## src/rtl/seg7_scan_driver.sv

```systemverilog
// Time-multiplexed driver for a multi-digit common-anode 7-segment display.
// The value is loaded into a pending register and moved to the shadow register only at a frame boundary, so a frame never tears.
module seg7_scan_driver #(
    parameter int DIGITS         = 4,
    parameter int REFRESH_DIV    = 50000,
    parameter int GUARD          = 2,
    parameter bit SEG_ACTIVE_LOW = 1'b1,
    parameter bit AN_ACTIVE_LOW  = 1'b1,
    localparam int IDX_W = (DIGITS > 1) ? $clog2(DIGITS) : 1,
    localparam int P_W   = (REFRESH_DIV > 1) ? $clog2(REFRESH_DIV) : 1
) (
    input  logic                  clk,
    input  logic                  rst_n,
    input  logic [4*DIGITS-1:0]   value,
    input  logic [DIGITS-1:0]     dp_in,
    input  logic                  load,
    input  logic                  hex_mode,
    input  logic                  lzb_en,
    input  logic                  blank,
    output logic [6:0]            seg,
    output logic                  dp,
    output logic [DIGITS-1:0]     an,
    output logic [IDX_W-1:0]      digit_idx,
    output logic                  frame_tick,
    output logic                  pending
);

    logic [P_W-1:0]      r_p;
    logic [IDX_W-1:0]    r_digit_idx;
    logic                r_frame_tick;
    logic [4*DIGITS-1:0] r_pend_val;
    logic [DIGITS-1:0]   r_pend_dp;
    logic                r_pending;
    logic [4*DIGITS-1:0] r_shadow_val;
    logic [DIGITS-1:0]   r_shadow_dp;
    logic [6:0]          r_seg;
    logic                r_dp;
    logic [DIGITS-1:0]   r_an;

    logic                w_wrap;
    logic                w_frame;
    logic [3:0]          w_nibble;
    logic [DIGITS-1:0]   w_zero_from;
    logic                w_lzb;
    logic [6:0]          w_seg_on;
    logic                w_dp_on;
    logic [DIGITS-1:0]   w_an_on;

    function automatic logic [6:0] f_decode(input logic [3:0] nib, input logic hex);
        logic [6:0] pat;
        case (nib)
            4'h0: pat = 7'h3F;
            4'h1: pat = 7'h06;
            4'h2: pat = 7'h5B;
            4'h3: pat = 7'h4F;
            4'h4: pat = 7'h66;
            4'h5: pat = 7'h6D;
            4'h6: pat = 7'h7D;
            4'h7: pat = 7'h07;
            4'h8: pat = 7'h7F;
            4'h9: pat = 7'h6F;
            4'hA: pat = 7'h77;
            4'hB: pat = 7'h7C;
            4'hC: pat = 7'h39;
            4'hD: pat = 7'h5E;
            4'hE: pat = 7'h79;
            default: pat = 7'h71;
        endcase
        if (!hex && nib > 4'd9) pat = 7'h00;
        return pat;
    endfunction

    assign w_wrap  = (r_p == P_W'(REFRESH_DIV - 1));
    assign w_frame = w_wrap && (r_digit_idx == IDX_W'(DIGITS - 1));

    always_ff @(posedge clk or negedge rst_n) begin
        if (!rst_n) begin
            r_p          <= '0;
            r_digit_idx  <= '0;
            r_frame_tick <= 1'b0;
        end else begin
            r_frame_tick <= w_frame;
            if (w_wrap) begin
                r_p         <= '0;
                r_digit_idx <= (r_digit_idx == IDX_W'(DIGITS - 1)) ? '0 : r_digit_idx + IDX_W'(1);
            end else begin
                r_p <= r_p + P_W'(1);
            end
        end
    end

    // A load on the boundary cycle still moves the old pending data to shadow; the new data stays pending.
    always_ff @(posedge clk or negedge rst_n) begin
        if (!rst_n) begin
            r_pend_val   <= '0;
            r_pend_dp    <= '0;
            r_pending    <= 1'b0;
            r_shadow_val <= '0;
            r_shadow_dp  <= '0;
        end else begin
            if (w_frame && r_pending) begin
                r_shadow_val <= r_pend_val;
                r_shadow_dp  <= r_pend_dp;
            end
            if (load) begin
                r_pend_val <= value;
                r_pend_dp  <= dp_in;
                r_pending  <= 1'b1;
            end else if (w_frame) begin
                r_pending <= 1'b0;
            end
        end
    end

    always_comb begin
        // NOTE: every signal gets a default first so no path through this block can infer a latch.
        logic v_acc;
        v_acc       = 1'b1;
        w_zero_from = '0;
        w_an_on     = '0;
        for (int i = DIGITS - 1; i >= 0; i--) begin
            v_acc          = v_acc && (r_shadow_val[4*i +: 4] == 4'h0);
            w_zero_from[i] = v_acc;
        end
        w_nibble = r_shadow_val[{r_digit_idx, 2'b00} +: 4];
        w_lzb    = lzb_en && (r_digit_idx != '0) && w_zero_from[r_digit_idx];
        w_seg_on = (blank || w_lzb) ? 7'h00 : f_decode(w_nibble, hex_mode);
        w_dp_on  = !blank && r_shadow_dp[r_digit_idx];
        if (r_p >= P_W'(GUARD)) w_an_on[r_digit_idx] = 1'b1;
    end

    always_ff @(posedge clk or negedge rst_n) begin
        if (!rst_n) begin
            r_seg <= {7{SEG_ACTIVE_LOW}};
            r_dp  <= SEG_ACTIVE_LOW;
            r_an  <= {DIGITS{AN_ACTIVE_LOW}};
        end else begin
            r_seg <= w_seg_on ^ {7{SEG_ACTIVE_LOW}};
            r_dp  <= w_dp_on ^ SEG_ACTIVE_LOW;
            r_an  <= w_an_on ^ {DIGITS{AN_ACTIVE_LOW}};
        end
    end

    assign seg        = r_seg;
    assign dp         = r_dp;
    assign an         = r_an;
    assign digit_idx  = r_digit_idx;
    assign frame_tick = r_frame_tick;
    assign pending    = r_pending;

endmodule

```

## config.mk

```make
export PLATFORM = asap7
export DESIGN_NAME = seg7_scan_driver
export DESIGN_NICKNAME = d
export VERILOG_FILES = /design/src/rtl/seg7_scan_driver.sv
export SDC_FILE = /design/constraint.sdc
export NUM_CORES = 1
export LEC_CHECK = 0
export ABC_AREA = 1
export BUFFER_PORTS_ARGS = -buffer_cell BUFx3_ASAP7_75t_R
export CAP_MARGIN = 20
export CORE_MARGIN = 1.2
export CORE_UTILIZATION = 35
export CORNER = BC
export DETAILED_ROUTE_END_ITERATION = 10
export PLACE_DENSITY_LB_ADDON = 0.2
export SYNTH_ARGS = -nofsm -noshare
export SYNTH_HDL_FRONTEND = slang
export SYNTH_SLANG_ARGS = --single-unit
```

## constraint.sdc

```tcl
# times in ps, capacitances in fF
create_clock -name clk -period 270 [get_ports clk]
set_input_delay 27 -clock clk [delete_from_list [all_inputs] [get_ports clk]]
set_output_delay 27 -clock clk [all_outputs]
set_load 5 [all_outputs]
```

-- After elaboration in Yosys (flattened, before gate mapping)
Memory sizes are Yosys's and may differ from the RTL's.
Index checks and enable logic that the tools add are counted.
- logic and storage cells: 56
- output and inout bits: 16
- input port bits: 26
- flip-flop bits (word level): 72
- ROM bits: 112
- memories kept: 1
- bitwise logic cells: 3
- $add $sub $neg: 2
- reductions and logical operators: 19
- eq/ne operators: 2
- muxes and demuxes: 13
- $lt $le $gt $ge: 4
- shift-type cells: 1
- memories (memory ; words ; width ; rd ports ; clocked after memory_dff ; write ports ; line ; RTL):
    (no name shown) ; 16 ; 7 ; 1 ; 0 ; 0 ; 51 ; case (nib)
- operators with widths (kind ; count):
    16-bit by 1-bit adder with 16-bit output (second input constant) ; 1
    16-bit equality test (second input constant) ; 1
    16-bit by 2-bit greater-or-equal comparator with 1-bit output (second input constant) ; 1
    4-bit zero test ; 4
    16-bit 2-to-1 mux ; 1
    16-bit by 5-bit variable part select with 4-bit output ; 1
    7-bit 2-to-1 mux ; 2
    1-bit logical AND ; 10
    7-bit NOT ; 1
    1-bit 2-to-1 mux ; 5
    1-bit binary-select mux with 2-bit select ; 2
    4-bit > comparator (second input constant) ; 1
    4-bit 2-to-1 mux ; 1
    4-bit NOT ; 1
    2-bit nonzero test ; 2
    2-bit by 3-bit less-than comparator with 1-bit output (second input constant) ; 1
    2-bit by 1-bit adder with 2-bit output (second input constant) ; 1
    1-bit demux with 2-bit select ; 1
    2-bit equality test (second input constant) ; 1
    2-bit by 1-bit greater-or-equal comparator with 1-bit output (second input constant) ; 1
    1-bit zero test ; 2
    2-bit 2-to-1 mux ; 1
    1-bit logical OR ; 1
    1-bit NOT ; 1

-- Depth between registers and ports, before layout
- word-level depth: 10
- gate-level depth with buffers: 11
- gate-level depth less buffers: 9

-- Least setup slack after synthesis
Ideal clock, no wire load.
- path kind: reg-to-reg
- start point: register r_digit_idx[0], in the netlist digit_idx[0]
- end point: register r_seg[1], in the netlist seg[1]
- buffers on the path: 2
- data required time: 254.4 ps
- slack: 61.1 ps
- stages on the path, launching flop included: 11
- period minus slack after synthesis: 208.9 ps
- arrival: 193.4 ps
- setup time: 15.6 ps
- cell sequence: DFFASRHQNx1 -> BUFx12f -> INVx8 -> BUFx12f -> NOR2x2 -> OAI21x1 -> NAND2x2 -> INVx6 -> AOI21x1 -> AOI21x1 -> NAND2x1
- longest elaborated chain between the ends: 6
- elaborated cells between the ends (all ways): 13
- classes of those cells: order compare (1); shift (1); mux (4); bitwise (1); reduce/logical (5); memory (1)
- ends and longest elaborated chain (what ; line ; RTL):
    from (decl) ; 29 ; logic [IDX_W-1:0] r_digit_idx;
    from (signal assigned) ; 85 ; r_digit_idx <= (r_digit_idx == IDX_W'(DIGITS - 1)) ? '0 : r_digit_idx + IDX_W'(1);
    16-bit by 5-bit variable part select with 4-bit output (tied with other cells) ; 125 ; w_nibble = r_shadow_val[{r_digit_idx, 2'b00} +: 4];
    4-bit > comparator (tied with other cells) ; 69 ; if (!hex && nib > 4'd9) pat = 7'h00;
    1-bit logical AND (on tied branches) ; 69, 126 ;
    7-bit 2-to-1 mux / 1-bit logical OR (equally long branches) ; 69, 127 ;
    7-bit 2-to-1 mux * ; 127 ; w_seg_on = (blank || w_lzb) ? 7'h00 : f_decode(w_nibble, hex_mode);
    7-bit NOT (no line) * ; - ;
    to (signal assigned) ; 134 ; r_seg <= {7{SEG_ACTIVE_LOW}};
    to (signal assigned) ; 138 ; r_seg <= w_seg_on ^ {7{SEG_ACTIVE_LOW}};
    to (decl) ; 36 ; logic [6:0] r_seg;
Mark *: on every way between the ends. The rest lies on a longest branch, timed or not. The select of a mux whose other input is x is not followed.
A chain may end at the register's enable or synchronous reset.

-- Worst setup path after layout
- start point: register r_p[1]
- end point: register r_shadow_val[13]
- longest elaborated chain between the ends: 3
- ends and longest elaborated chain (what ; line ; RTL):
    from (decl) ; 28 ; logic [P_W-1:0] r_p;
    from (signal assigned) ; 87 ; r_p <= r_p + P_W'(1);
    16-bit equality test ; 73 ; assign w_wrap = (r_p == P_W'(REFRESH_DIV - 1));
    1-bit logical AND ; 74 ; assign w_frame = w_wrap && (r_digit_idx == IDX_W'(DIGITS - 1));
    1-bit logical AND ; 101 ; if (w_frame && r_pending) begin
    to (signal assigned) ; 102 ; r_shadow_val <= r_pend_val;
    to (decl) ; 34 ; logic [4*DIGITS-1:0] r_shadow_val;
Every way passes these cells.

==> out/metrics.csv <==
metric;value;unit
ys_dominant_reg_cell;DFFASRHQNx1;
rr_endpoint;r_shadow_val[13]$_DFFE_PN0P_;
clock_skew;2.849;ps
syn_inst;442;
timing.fmax;4399;MHz
power.share.clock;42.9;%
synth.yosys.seq_area_share;44.23;%
setup.worst_path.end_class;register;
placed_cells;639;
cts_resized;0;
initial_util;35.99;%
mappedNetlistArea;61.70;µm²
final.setup.worst_slack;42.69;ps
crit_path_max_fanout;20;
area_delta_synth_final;20.65;%
via_count;3886;
finalWorstPathRequiredPeriod;227.3;ps
critical_path.cell_chain;NOR2x1, NAND2x1, NOR3x1, NAND3x1, BUFx3, NOR3x1, NOR2x1;
design.core.area;171.5;µm²
worst_setup_path_start_kind;register;
fin_cells;696;
detailedRoute.firstIterationViolations;58;
dp.final_hpwl;752.2;µm
power.net_switching;0.0002031;W
num_antenna_cells;0;
cap_violations;0;
yosys.cell_types.count;30;
postSynthRegisterBits;72;
antenna_left;0;
r2r_start;r_p[1]$_DFF_PN0_;
num_io_pins;42;
critPathLaunch;r_p[1]$_DFF_PN0_;
wire_length_of_the_first_global_routing_pass;1755;µm
clkTransAtPathRegs;18;ps
grt_usage;5.467;%
final_layout_size_suffix_gt1_share;22.67;%
post-place-ws;46.30;ps
layout.filler_cells;895;
critPathCapture;r_shadow_val[13]$_DFFE_PN0P_;
drt_wl_total;1014;µm
timing.critical_path.arrival;262;ps
first_global_vias;3698;
cts_htree_levels;3;
setup_viol;0;
drt-wirelength-per-cell;1.457;µm
p_leak;36.64;nW
rd_place_congestion;0.5262;
run_status;finished, final reports clean;
clock_sink_count;72;
grt_max_degree;62;
detail_route.vias_per_cell;5.583;
rrSetupSlack;43;ps
cts_root_buffer;BUFx4;
drt_first_pass_iters;2;
switching_share;31.47;%
num-nets-final;621;
die_outline_area;245.8;µm²
chipHeight;15.68;µm
place.port_buffers;41;
layout.cells.most_common_list;NOR2x1, INVx1, DFFASRHQNx1, TIEHIx1, BUFx3;
reg2regPathDepth;7;
fin_worst_hold_slack;2.246;ps
postCtsHoldBufs;41;
slew-limit-headroom;46.89;%
route.detailed.drc;0;
hold_path.class;in2async;
tritoncts_clock_tree;built;
rsz_0062_raised_after_global_routing;no;
final_min_period_over_clock_period;84.19;%
tightest_slew;169.9;ps
worstSkewPairLatency;48;ps
placementRows;48;
cellInternalPower;0.0004422;W
critical_path_class;reg2reg;
syn_area_per_cell;0.1396;µm²
finalSetupTns;0;ps
worst_vdd_ir;2.176;mV
report.final.hold_viol_count;0;
post_cts.repair.setup_buffers;0;
max-clock-path-buffers;2;
synth_async_sr_flop_share;100.0;%
drv_slew;0;
yosys_warning_total;1;
p_seq_share;44.8;%
comb_power_share;12.3;%
tritoncts.num_buffers;9;
maximum_cell_stage_delay_along_the_critical_path;51;ps
power_per_cell_area;8670;mW/mm²
critical_path_cell_with_the_highest_stage_delay;DFFASRHQNx1;
grt.overflow.total;0;
floorplan.die.width;15.68;µm
layout_commonest_cell;NOR2x1;
cp.required;304;ps
==> cells in the mapped netlist, types with 2 or more instances <==
cell type / n / area (µm²)
OR4x1: 3 / 0.3062
AO22x1: 2 / 0.2624
INVx3: 2 / 0.1458
NAND2x1: 37 / 3.237
DFFASRHQNx1: 72 / 27.29
AO21x1: 24 / 2.100
OAI21x1: 26 / 3.033
AND2x2: 7 / 0.6124
NOR3x1: 21 / 3.368
NOR2x1: 80 / 6.998
NAND2x2: 2 / 0.2916
AOI21x1: 36 / 4.199
BUFx12f: 2 / 0.5249
OA21x2: 4 / 0.4082
NAND3x1: 4 / 0.6415
INVx1: 77 / 3.368
NOR2x2: 3 / 0.4374
BUFx6f: 2 / 0.2916
AND3x1: 8 / 0.6998
XOR2x2: 8 / 1.283
BUFx2: 13 / 0.9477
==> layer usage <==
metal | wire, µm | share of wire, % | GRT usage [%] | vias up
M7 | 0 | 0 | 0 | -
M3 | 474 | 47 | 10.22 | 116
M5 | 22 | 2.2 | 1.896 | 0
M6 | 0 | 0 | 0 | 0
M4 | 61 | 6.0 | 1.821 | 23
M2 | 455 | 45 | 12.92 | 2144
M1 | - | - | - | 1603
==> worst min-delay path by stage <==
stage	endpoint	start	slack [ps]
after global routing	dp$_DFF_PN1_	blank	4
after global placement	r_p[0]$_DFF_PN0_	r_p[0]$_DFF_PN0_	37
final	r_shadow_val[11]$_DFFE_PN0P_	rst_n	2
after CTS	dp$_DFF_PN1_	blank	4
after detailed placement	r_p[0]$_DFF_PN0_	r_p[0]$_DFF_PN0_	38
after floorplan	an[0]$_DFF_PN1_	rst_n	1
==> critical path: cells and delay by family (launching register included) <==
| family | cells | cell delay (ps) |
|---|---|---|
| flip-flops | 1 | 51 |
| AND/OR/NAND/NOR | 6 | 113 |
| buffers and inverters | 1 | 37 |
==> kinds of logic after synthesis <==
family	Yosys count	synth area share, %
XOR/XNOR	9	2.339
AND/OR/NAND/NOR	167	27.22
AO/OA/AOI/OAI	94	16.64
flip-flops	72	44.23
other	1	0.07089
buffers and inverters	99	9.499
==> power groups by stage <==
stage / sequential [W] / clock (W) / combinational, W
finish: 0.000289 / 0.000277 / 0.0000796
global placement: 0.000297 / 0 / 0.0000666
floorplan: 0.000296 / 0 / 0.0000422
CTS: 0.000289 / 0.000283 / 0.0000799
global route: 0.000290 / 0.000296 / 0.0000847
detailed placement: 0.000297 / 0 / 0.0000668
==> state kept, by name, summed over array words and instances (netlist names) <==
signal	cells
r_shadow_val	16
r_pend_dp	4
frame_tick	1
pending	1
r_p	16
r_shadow_dp	4
dp	1
r_pend_val	16
seg	7
digit_idx	2
an	4
==> through the flow <==
step | instance area (µm²) | util, % | total power [W]
detailed placement | 69.78 | 40.70 | 0.0003636
CTS | 74.45 | 43.42 | 0.0006517
finish | 74.45 | 43.42 | 0.0006454
floorplan | 64.81 | - | 0.0003379
global placement | 69.78 | 40.70 | 0.0003634
global route | 74.45 | 43.42 | 0.0006702
==> layout make-up <==
class	instances	area (µm²)	area share [%]
clock buffer	12	1.341	1.802
clock inverter	4	0.3353	0.4505
inverter	81	3.776	5.072
multi-input combinational	270	28.50	38.29
sequential	72	27.29	36.66
tap	96	2.799	3.760
tie	72	3.149	4.230
timing repair buffer	89	7.246	9.734
Power figures use the tool's default switching activity.
